**config.mk**
```make
export PLATFORM = ihp-sg13g2
export DESIGN_NAME = fetch_stage
export DESIGN_NICKNAME = d
export VERILOG_FILES = /design/src/rtl/fetch_stage.sv
export SDC_FILE = /design/constraint.sdc
export NUM_CORES = 1
export LEC_CHECK = 0
export ABC_AREA = 1
export BUFFER_PORTS_ARGS = -buffer_cell sg13g2_buf_4
export CAP_MARGIN = 20
export CORE_MARGIN = 30
export CORE_UTILIZATION = 45
export CTS_CLUSTER_DIAMETER = 100
export DETAILED_ROUTE_END_ITERATION = 7
export PLACE_DENSITY_LB_ADDON = 0.25
export REMOVE_ABC_BUFFERS = 1
export SLEW_MARGIN = 10
export SYNTH_ARGS = -nofsm -noshare
export SYNTH_HDL_FRONTEND = slang
export SYNTH_SLANG_ARGS = --single-unit
```
**constraint.sdc**
```tcl
create_clock -name clk -period 6.1 [get_ports clk]
set_input_delay 1.83 -clock clk [delete_from_list [all_inputs] [get_ports clk]]
set_output_delay 1.83 -clock clk [all_outputs]
set_load 0.005 [all_outputs]
```
**src/rtl/fetch_stage.sv**
```systemverilog
// fetch_stage: instruction-fetch stage of the pipelined MIPS datapath.
// Holds the word-addressed PC, presents it to the combinational instruction
// memory, and registers the returned word into the IF/ID register.
// Supports stall, redirect with flush, a sticky halt and a delivered count.
module fetch_stage #(
  parameter logic [7:0] RESET_PC = 8'h00,
  parameter int         CNT_W    = 16
) (
  input  logic             clk,
  input  logic             rst,
  input  logic             stall_i,
  input  logic             redirect_i,
  input  logic [7:0]       redirect_pc_i,
  input  logic             halt_i,
  output logic [7:0]       pc_o,
  input  logic [31:0]      instr_i,
  output logic [31:0]      instr_d,
  output logic [7:0]       pc_plus1_d,
  output logic             valid_d,
  output logic             halted_o,
  output logic [CNT_W-1:0] fetch_count_o
);

  typedef enum logic {RUN, HALT} state_t;

  localparam logic [CNT_W-1:0] CNT_ONE = CNT_W'(1);

  state_t     state_reg;
  logic [7:0] pc_plus1_next;

  // Sequential PC; 8-bit add wraps FF -> 00 naturally.
  assign pc_plus1_next = pc_o + 8'd1;

  // Fetch FSM: priority halt > redirect > stall > normal fetch while running.
  always_ff @(posedge clk or posedge rst) begin
    if (rst) begin
      state_reg     <= RUN;
      pc_o          <= RESET_PC;
      instr_d       <= 32'h0;
      pc_plus1_d    <= 8'h0;
      valid_d       <= 1'b0;
      halted_o      <= 1'b0;
      fetch_count_o <= '0;
    end else begin
      case (state_reg)
        RUN: begin
          if (halt_i) begin
            // Freeze PC and IF/ID contents; drop the valid bit for good.
            state_reg <= HALT;
            halted_o  <= 1'b1;
            valid_d   <= 1'b0;
          end else if (redirect_i) begin
            // Wrong-path word is discarded; target is fetched next cycle.
            pc_o    <= redirect_pc_i;
            valid_d <= 1'b0;
          end else if (!stall_i) begin
            instr_d       <= instr_i;
            pc_plus1_d    <= pc_plus1_next;
            valid_d       <= 1'b1;
            pc_o          <= pc_plus1_next;
            fetch_count_o <= fetch_count_o + CNT_ONE;
          end
          // Stall: everything holds.
        end
        HALT: begin
          // Only reset leaves HALT; all other inputs are ignored.
          valid_d  <= 1'b0;
          halted_o <= 1'b1;
        end
        default: begin
          state_reg <= RUN;
        end
      endcase
    end
  end

endmodule
```
# Yosys cells after proc, flatten, opt, wreduce, memory -nomap -nowiden
# Index checks and enable logic that the tools add are counted.
totals:
  reg_bits: 67
  latchBits: 0
  ramBits: 0
  rom_bits: 0
  input_bits: 45
  out_inout_bits: 66
  memories: 0
classes:
  add_sub_neg: 2
  mul: 0
  div_mod_pow: 0
  n_lt_le_gt_ge: 0
  eq_ne: 3
  n_shift: 0
  mux: 10
  bitwise_logic: 4
  reduce_logical: 2
op_table:
  columns: ["op", "count"]
  rows:
  - ["adder 16 x 1 -> 16 bit, second input constant", 1]
  - ["two-way mux 8 bit", 2]
  - ["adder 8 x 1 -> 8 bit, second input constant", 1]
  - ["two-way mux 1 bit", 6]
  - ["!= test 4 bit, second input constant", 1]
  - ["inverter 1 bit", 4]
  - ["case mux 1 bit (2 select lines)", 2]
  - ["AND reduction 4 bit", 1]
  - ["AND reduction 3 bit", 1]
  - ["!= test 2 x 1 -> 1 bit, second input constant", 1]
  - ["!= test 2 bit, second input constant", 1]

# Logic depth before layout (Yosys ltp)
# Gate-level depths: netlist (run 1).
depth:
  ltp_word: 4
  ltp_mapped: 12
  ltp_nobuf: 10

# Worst setup path before layout (run 1)
# OpenSTA, ideal clock, no wires.
synth_timing:
  kind: "in2reg"
  startpoint: "input port redirect_i"
  endpoint: "register fetch_count_o[15]"
  setup_time_ns: 0.119
  t_arrival_ns: 2.661
  t_required_ns: 5.981
  setup_slack_ns: 3.320
  cell_stages: 11
  n_path_buf: 2
  path_cell_list: "buf_4 inv_8 nand2_2 nor2_2 buf_8 inv_8 nor2b_2 nand3_1 nor3_2 nand3_1 nand2_1"
synth_via:
  elab_chain_len: 2
synth_lines:
  columns: ["item", "line", "rtl"]
  rows:
  - ["start, declared", "12", "input logic redirect_i,"]
  - ["inverter 1 bit (no source line)", null, null]
  - ["AND reduction 4 bit (no source line)", null, null]
  - ["end signal, assigned", "61", "fetch_count_o <= fetch_count_o + CNT_ONE;"]
  - ["end, declared", "21", "output logic [CNT_W-1:0] fetch_count_o"]
# Every way passes these cells.
# A chain may end at the register's enable or synchronous reset.

# Worst setup path in the final report (run 1)
layout_timing:
  startpoint: "input port halt_i"
  endpoint: "register instr_d[20]"
layout_via:
  elab_chain_len: 2
layout_lines:
  columns: ["item", "line", "rtl"]
  rows:
  - ["start, declared", "14", "input logic halt_i,"]
  - ["inverter 1 bit (no source line)", null, null]
  - ["AND reduction 4 bit (no source line)", null, null]
  - ["end signal, assigned", "57", "instr_d <= instr_i;"]
  - ["end, declared", "17", "output logic [31:0] instr_d,"]
# Every way passes these cells.

==> flow_summary_export.csv, run 1 <==
group,metric,value,unit
timing,setup_viol,0,
critical_path,cp-start-kind,"primary input",
critical_path,rr_startpoint,"state_reg",
placement,place_ws,2530,ps
critical_path,required,6310,ps
layout,final_nets,408,
timing,worst-slew-pin-transition,248,ps
critical_path,rrSetupSlack,4250,ps
synthesis,mappedNetlistArea,5090,um2
die,coreArea,11200,um2
synthesis,syn_area_per_cell,23.1,um2
global_routing,grt_pass1_vias,2269,
synthesis,ys.warnings.count,1,
timing,maxClockFrequency,310,MHz
die,std_cell_rows,28,
layout,largest_register_ffs,32,
clock_tree,root_buffer,"buf_4",
synthesis,synth_area_leaders,"dfrbpq_1, mux2_1, xnor2_1",
die,num_tap_cells,0,
global_routing,grt_max_degree,17,
timing,period_share,52.9,%
clock_tree,cts-htree-levels,4,
synthesis,ys_types,23,
clock_tree,clk_pin_slew,30,ps
drt,wire_per_inst,30.5,um
synthesis,synthXorXnorAreaFrac,5.42,%
critical_path,path_class,"in2reg",
drt,vias,1986,
synthesis,ys_seq_area_share,64.5,%
layout,fillCellCount,549,
die,start_util,45.3,%
hold_path,worst_hold_startpoint,"halted_o",
timing,setup_tns,0,ps
synthesis,synth_comb_area_leader,"multiplexers",
drt,viasPerCell,5.31,
flow_run,drv_cap,0,
drt,ant_nets,0,
timing,drv_fanout,1,
layout,drive_gt1_share,36.6,%
synthesis,yosysTopAreaCell,"dfrbpq_1",
layout,largest_register,"instr_d",
layout,reg_top3,"instr_d: 32 flops, fetch_count_o: 16 flops",
global_routing,antenna_found_initial,0,
clock_tree,clockBufferDepth,2,
global_routing,grt_pass1_wl,17400,um
synthesis,synth_top_cells_by_count,"dfrbpq_1, mux2_1, inv_1, nand2_1, xnor2_1",
timing,finalWorstSetupSlack,2870,ps
timing,fin_skew,2.21,ps
clock_tree,holdBufCountCts,0,
hold_path,min_path_type,"reg2reg",
synthesis,synth_compound_area_share,3.81,%
clock_tree,postCtsSetupBuffers,0,
timing,min_period,3230,ps
synthesis,yosys.cell_count.top_type,"dfrbpq_1",
synthesis,ys_seq_elements,67,
die,die_w,166,um
clock_tree,clock_latency,330,ps
critical_path,end_kind,"flip-flop",
synthesis,synth_top_area_share,64.5,%
layout,antenna_cells,0,
drt,dr.pass1.iters,3,
placement,portBuffers,110,
die,pin_count,111,
synthesis,synth-main-ff-cell,"dfrbpq_1",
layout,area_growth,42.0,%
outcome,violations,"max-fanout violations",
clock_tree,cts.sinks,67,
clock_tree,tritoncts,"built",
die,fp.dieH,166,um
clock_tree,numCtsBuffers,17,
placement,place_congestion,0.536,
outcome,outcome,"finished, violations left",
critical_path,setup.worst_path.start,"halt_i",
placement,dp.final_hpwl,9490,um
die,die_area,27700,um2
layout,multiInputGateArea,1600,um2
timing,rsz0062_at_grt,"false",
drt,wirelength,11400,um
power_and_ir_drop,power_leakage,311,nW
synthesis,synthSimpleGateAreaFrac,7.95,%
power_and_ir_drop,power_density,144,nW/um2
clock_tree,cts_resized,0,
drt,drt-initial-drc-count,71,
synthesis,synth_mux_area_share,14.3,%
power_and_ir_drop,ir_drop,854,uV
layout,regArea,3280,um2
drt,drc,0,
critical_path,cp_max_fo,8,
synthesis,syn_inst,220,
timing,final_hold_viol_count,0,
critical_path,arrival,3430,ps
timing,drv_slew,0,
global_routing,grt_usage,5.76,%
global_routing,grt_overflow,0,
timing,slew-limit-headroom,90.1,%
[path summary, 6_finish.rpt]
kind                            depth (start not counted)               end
worst max-delay path                                   10       instr_d[20]
worst min-delay path                                    1          halted_o
worst max register to register                          9       instr_d[20]
worst min register to register                          1          halted_o
max in group asynchronous                               5  fetch_count_o[8]
min in group asynchronous                               2       instr_d[19]
[layer usage]
metal / vias up / track usage (%) / wire length [um]
Metal1: 1085 / - / -
Metal2: 889 / 14.8 / 6410
Metal4: 0 / 0 / 41
Metal3: 12 / 8.91 / 4960
Metal5: - / 0 / 0
[cell usage in the layout (no fill, tap or decap), types with 3 or more instances in the layout]
master / Yosys / final
buf_1: 5 / 21
buf_8: 1 / 16
nand2_1: 18 / 18
inv_1: 18 / 31
a21oi_1: 12 / 12
xor2_1: 5 / 5
mux2_1: 40 / 40
buf_4: 1 / 111
xnor2_1: 14 / 14
dfrbpq_1: 67 / 67
nand3_1: 4 / 4
nand2_2: 3 / 3
nor3_1: 3 / 3
a22oi_1: 7 / 7
nor2_1: 10 / 10
[kinds of logic after synthesis]
group,count (synthesis)
xor gates and xnor gates,19
and+or+nand+nor,47
buffers and inverters,27
muxes,40
DFF,67
AOI/OAI and AO/OA,20
[stage by stage]
stage / hold WS (ps) / power [W] / instances / util, % / cell area, um2
finish: 285 / 0.00104 / 374 / 64.4 / 7230
detailed placement: 280 / 0.000718 / 344 / 60.3 / 6770
floorplan: 271 / 0.000660 / 213 / - / 5020
CTS: 290 / 0.00105 / 374 / 64.4 / 7230
global placement: 282 / 0.000716 / 344 / 60.3 / 6770
global route: 301 / 0.00107 / 374 / 64.4 / 7230
[where the power goes]
group / switching, W / internal, W / total (W)
registers: 0.0000119 / 0.000617 / 0.000629
logic: 0.0000302 / 0.0000509 / 0.0000812
clock network: 0.000124 / 0.000204 / 0.000328
total: 0.000166 / 0.000872 / 0.00104
[final cells by class]
cell class                      instances  area share, %
Sequential cell                        67           45.4
Clock inverter                         13          0.979
Multi-Input combinational cell        126           22.1
Timing Repair Buffer                  131           24.2
Inverter                               20           1.86
Clock buffer                           17           5.42
[critical path, stage by stage]
cell and delay [ps]:
buf_4 60, nor2_1 110, nand2_2 80, nor2_2 130, buf_1 210, buf_1 180, buf_1 180, buf_1 200
buf_1 240, mux2_1 210
No activity file was read; power rests on OpenSTA's default activity.
==> run 2, diff against run 1 <==
- clock period: 6.1 -> 2.65 ns (I/O delays scaled with it)
==> flow_summary_export.csv, run 2 (synthesized netlist as in run 1, its figures left out) <==
group,metric,value,unit
critical_path,cp-start-kind,"primary input",
clock_tree,root_buffer,"buf_4",
die,start_util,45.3,%
clock_tree,clk_pin_slew,30,ps
drt,drc,0,
power_and_ir_drop,p_sw_share,16.1,%
drt,drt-initial-drc-count,81,
critical_path,rr_startpoint,"state_reg",
layout,final_nets,409,
clock_tree,numCtsBuffers,17,
timing,period_share,65.3,%
critical_path,required,2860,ps
outcome,outcome,"finished, violations left",
timing,min_period,1730,ps
flow_run,drv_cap,0,
timing,worst-slew-pin-transition,250,ps
critical_path,r2r_end,"instr_d[17]",
die,std_cell_rows,28,
drt,dr.pass1.iters,4,
layout,largest_register_ffs,32,
timing,setup_tns,0,ps
timing,finalWorstSetupSlack,918,ps
timing,setup_viol,0,
clock_tree,cts.sinks,67,
drt,wire_per_inst,31.4,um
clock_tree,holdBufCountCts,0,
critical_path,rrSetupSlack,1260,ps
clock_tree,cts_resized,0,
layout,drive_gt1_share,36.5,%
power_and_ir_drop,power_leakage,309,nW
power_and_ir_drop,p_sw,0.000386,W
clock_tree,clock_latency,330,ps
power_and_ir_drop,pwr-share-clk,31.6,%
hold_path,worst_hold_startpoint,"halted_o",
timing,rsz0062_at_grt,"false",
outcome,violations,"max-fanout violations",
die,num_tap_cells,0,
layout,reg_top3,"instr_d: 32 flops, fetch_count_o: 16 flops",
global_routing,grt_overflow,0,
die,die_area,27700,um2
power_and_ir_drop,p_int,0.00201,W
critical_path,slowest_stage,"buf_1",
power_and_ir_drop,p_comb_share,7.9,%
drt,wirelength,11800,um
drt,viasPerCell,5.44,
placement,dpl.cell_count,345,
hold_path,min_to,"halted_o",
clock_tree,postCtsSetupBuffers,0,
placement,place_ws,555,ps
global_routing,grt_pass1_wl,17600,um
drt,ant_nets,0,
clock_tree,clockBufferDepth,2,
critical_path,cp_max_fo,8,
die,pin_count,111,
critical_path,worst_r2r_path_depth,6,
layout,finalNonFillerCells,375,
layout,mostFrequentLayoutCell,"buf_4",
clock_tree,cts-htree-levels,4,
layout,largest_register,"instr_d",
layout,antenna_cells,0,
timing,fin_skew,1.71,ps
die,die_w,166,um
power_and_ir_drop,power,0.00239,W
layout,mostFrequentLayoutCells,"buf_4, dfrbpq_1, mux2_1",
timing,slew-limit-headroom,90.0,%
drt,vias,2040,
power_and_ir_drop,power_density,331,nW/um2
placement,dp.final_hpwl,9630,um
placement,place_congestion,0.540,
global_routing,grt_pass1_vias,2314,
placement,portBuffers,110,
critical_path,cpPeakStageDelay,250,ps
timing,drv_slew,0,
critical_path,path_class,"in2reg",
timing,drv_fanout,1,
clock_tree,tritoncts,"built",
die,coreArea,11200,um2
die,fp.dieH,166,um
global_routing,antenna_found_initial,0,
global_routing,grt_usage,5.91,%
layout,area_growth,42.1,%
timing,final_hold_viol_count,0,
timing,maxClockFrequency,578,MHz
power_and_ir_drop,ir_drop,3320,uV
global_routing,grt_max_degree,17,
critical_path,end_kind,"flip-flop",
power_and_ir_drop,p_seq_share,60.5,%
hold_path,hold_path_depth,1,
critical_path,crit_path_cell_trace,"buf_4 -> nor2_1 -> nand2_2 -> nor2_2 -> buf_1 -> buf_1 -> mux2_1",
critical_path,arrival,1940,ps
critical_path,crit_top_cell,"buf_1",
hold_path,min_path_type,"reg2reg",
==> run 2: changes by cell type in the layout (fill, tap and decap cells not counted), sizes merged <==
cell  before  now
buf      148  149
==> run 2: power groups by stage <==
stage / clock network [W] / registers (W) / logic (W)
floorplan: 0 / 0.00146 / 0.0000607
global placement: 0 / 0.00146 / 0.000188
detailed placement: 0 / 0.00146 / 0.000192
CTS: 0.000770 / 0.00145 / 0.000193
global route: 0.000808 / 0.00145 / 0.000206
finish: 0.000758 / 0.00145 / 0.000188
==> run 2: metrics by stage <==
step / hold slack, ps / utilization, % / cell area [um2]
2_1_floorplan: 271 / - / 5020
3_3_place_gp: 281 / 60.3 / 6770
3_5_place_dp: 289 / 60.3 / 6770
4_1_cts: 296 / 64.4 / 7240
5_1_grt: 305 / 64.4 / 7240
6_report: 295 / 64.4 / 7240
==> run 2: critical path: cells and delay by family <==
kind | cells | cell delay (ps)
mux | 1 | 210
buf+inv | 3 | 530
simple gates | 3 | 410
==> run 2: worst max path at each step <==
stage                start                end  depth (start not counted)
finish              halt_i        instr_d[17]                          7
CTS                 halt_i        instr_d[17]                          7
detailed placement  halt_i         instr_d[3]                          7
global placement    halt_i         instr_d[2]                          7
floorplan           halt_i  fetch_count_o[15]                          9
global route        halt_i         instr_d[4]                          7
==> run 2: layer usage <==
layer / up-vias / GRT usage, % / wire [um] / part of all wire [%]
Metal4: 0 / 0.255 / 172 / 1.5
Metal5: - / 0 / 0 / 0
Metal1: 1084 / - / - / -
Metal3: 18 / 9.24 / 5120 / 44
Metal2: 938 / 14.8 / 6470 / 55
==> run 2: area by class of cell <==
cell class | count | area [um2]
multi-input cells | 126 | 1600
flip-flops and latches | 67 | 3280
inverters | 20 | 134
clock inverters | 13 | 70.8
repair buffers | 132 | 1760
fillers | 556 | 3990
clock buffers | 17 | 392
==> run 3, diff against run 2 <==
- clock period: 2.65 -> 1.72 ns (I/O delays scaled with it)
==> flow_summary_export.csv, run 3 (synthesized netlist as in run 1, its figures left out) <==
group,metric,value,unit
die,die_area,27700,um2
critical_path,path_class,"reg2reg",
timing,min_period,1340,ps
power_and_ir_drop,ir_drop,6070,uV
placement,place_congestion,0.536,
layout,multiInputGateArea,1600,um2
die,start_util,45.3,%
power_and_ir_drop,power_density,503,nW/um2
layout,mostFrequentLayoutCells,"buf_4, dfrbpq_1, mux2_1",
critical_path,slowest_stage,"dfrbpq_1",
timing,worst-slew-pin-transition,219,ps
critical_path,cpPeakStageDelay,220,ps
outcome,violations,"max-fanout violations",
drt,vias,1996,
drt,wirelength,11100,um
layout,largest_register,"instr_d",
placement,portBuffers,110,
timing,drv_slew,0,
clock_tree,cts-htree-levels,4,
global_routing,grt_pass1_wl,16900,um
die,num_tap_cells,0,
drt,drt-initial-drc-count,55,
timing,maxClockFrequency,745,MHz
critical_path,rr_startpoint,"fetch_count_o[1]",
die,pin_count,111,
layout,final_core_util,65.0,%
clock_tree,numCtsBuffers,17,
critical_path,rrSetupSlack,380,ps
clock_tree,cts.sinks,67,
clock_tree,clock_latency,330,ps
clock_tree,clk_pin_slew,30,ps
hold_path,min_to,"halted_o",
critical_path,cp.buffers_inverters,0,
timing,period_share,78.0,%
die,fp.dieH,166,um
die,std_cell_rows,28,
critical_path,cp_max_fo,4,
layout,mostFrequentLayoutCell,"buf_4",
global_routing,grt_overflow,0,
timing,drv_fanout,1,
power_and_ir_drop,power_leakage,308,nW
critical_path,cp-start-kind,"flip-flop",
layout,largest_register_ffs,32,
critical_path,end_kind,"flip-flop",
critical_path,worst_r2r_path_depth,9,
outcome,outcome,"finished, violations left",
critical_path,crit_path_cell_trace,"nand2_2 -> nor2_2 -> nand4_1 -> nor3_2 -> nand3_1 -> nor2_1 -> nand3_1 -> nand2_1 -> nand2_1",
critical_path,r2r_end,"fetch_count_o[15]",
timing,final_hold_viol_count,0,
layout,reg_top3,"instr_d: 32 flops, fetch_count_o: 16 flops",
clock_tree,cts_resized,0,
layout,area_growth,43.3,%
layout,final_nets,410,
global_routing,grt_max_degree,17,
drt,ant_nets,0,
flow_run,drv_cap,0,
hold_path,worst_hold_startpoint,"halted_o",
timing,slew-limit-headroom,91.3,%
clock_tree,tritoncts,"built",
placement,dp.final_hpwl,9150,um
timing,timing.hold.ws,289,ps
global_routing,antenna_found_initial,0,
layout,drive_gt1_share,38.6,%
critical_path,critical_path.top_delay_family,"simple AND/OR/NAND/NOR gates",
clock_tree,clockBufferDepth,2,
drt,viasPerCell,5.31,
layout,antenna_cells,0,
clock_tree,postCtsSetupBuffers,0,
drt,wire_per_inst,29.5,um
critical_path,required,1930,ps
critical_path,arrival,1560,ps
clock_tree,root_buffer,"buf_4",
global_routing,grt_usage,5.60,%
drt,dr.pass1.iters,4,
timing,setup_viol,0,
layout,fillCellCount,547,
die,die_w,166,um
global_routing,grt_pass1_vias,2292,
hold_path,min_path_type,"reg2reg",
layout,regArea,3280,um2
clock_tree,holdBufCountCts,0,
die,coreArea,11200,um2
timing,rsz0062_at_grt,"false",
drt,drc,0,
timing,fin_skew,1.60,ps
hold_path,hold_path_depth,1,
==> run 3: final cells by class <==
type | instances | area share (%)
timing repair buffer | 133 | 24.9
clock inverter | 13 | 0.970
multi-input combinational | 126 | 21.9
sequential | 67 | 45.0
inverter | 20 | 1.84
clock buffer | 17 | 5.37
==> run 3: routing by layer <==
metal / GRT usage [%] / routed length [um] / up-vias
Metal1: - / - / 1090
Metal2: 14.3 / 6140 / 894
Metal3: 8.71 / 4890 / 12
Metal4: 0 / 73 / 0
Metal5: 0 / 0 / -
==> run 3: metrics by stage <==
stage / cells / total power [W] / TNS [ps] / worst slack (ps) / instance area (um2)
5_1_grt: 376 / 0.00378 / 0 / 216 / 7290
3_3_place_gp: 346 / 0.00254 / 0 / 119 / 6830
4_1_cts: 376 / 0.00370 / 0 / 382 / 7290
2_1_floorplan: 213 / 0.00234 / -20760 / -421 / 5020
6_report: 376 / 0.00367 / 0 / 378 / 7290
3_5_place_dp: 346 / 0.00254 / 0 / 103 / 6830
==> run 3: worst max-delay path by stage <==
stage | startpoint | end | depth (start not counted)
2_1_floorplan | halt_i | fetch_count_o[15] | 9
3_3_place_gp | halt_i | instr_d[2] | 7
3_5_place_dp | halt_i | instr_d[17] | 7
4_1_cts | fetch_count_o[1] | fetch_count_o[15] | 9
5_1_grt | fetch_count_o[1] | fetch_count_o[15] | 9
6_report | fetch_count_o[1] | fetch_count_o[15] | 9
==> run 3: power breakdown <==
group / total, W / internal (W) / switching [W]
logic: 0.000287 / 0.000182 / 0.000104
registers: 0.00223 / 0.00219 / 0.0000419
clock network: 0.00115 / 0.000722 / 0.000427
==> run 3: worst register-to-register path: stages (launching register included) <==
cell and delay (ps):
dfrbpq_1 220, nand2_2 70, nor2_2 80, nand4_1 190
nor3_2 140, nand3_1 210, nor2_1 130, nand3_1 90
nand2_1 50, nand2_1 40
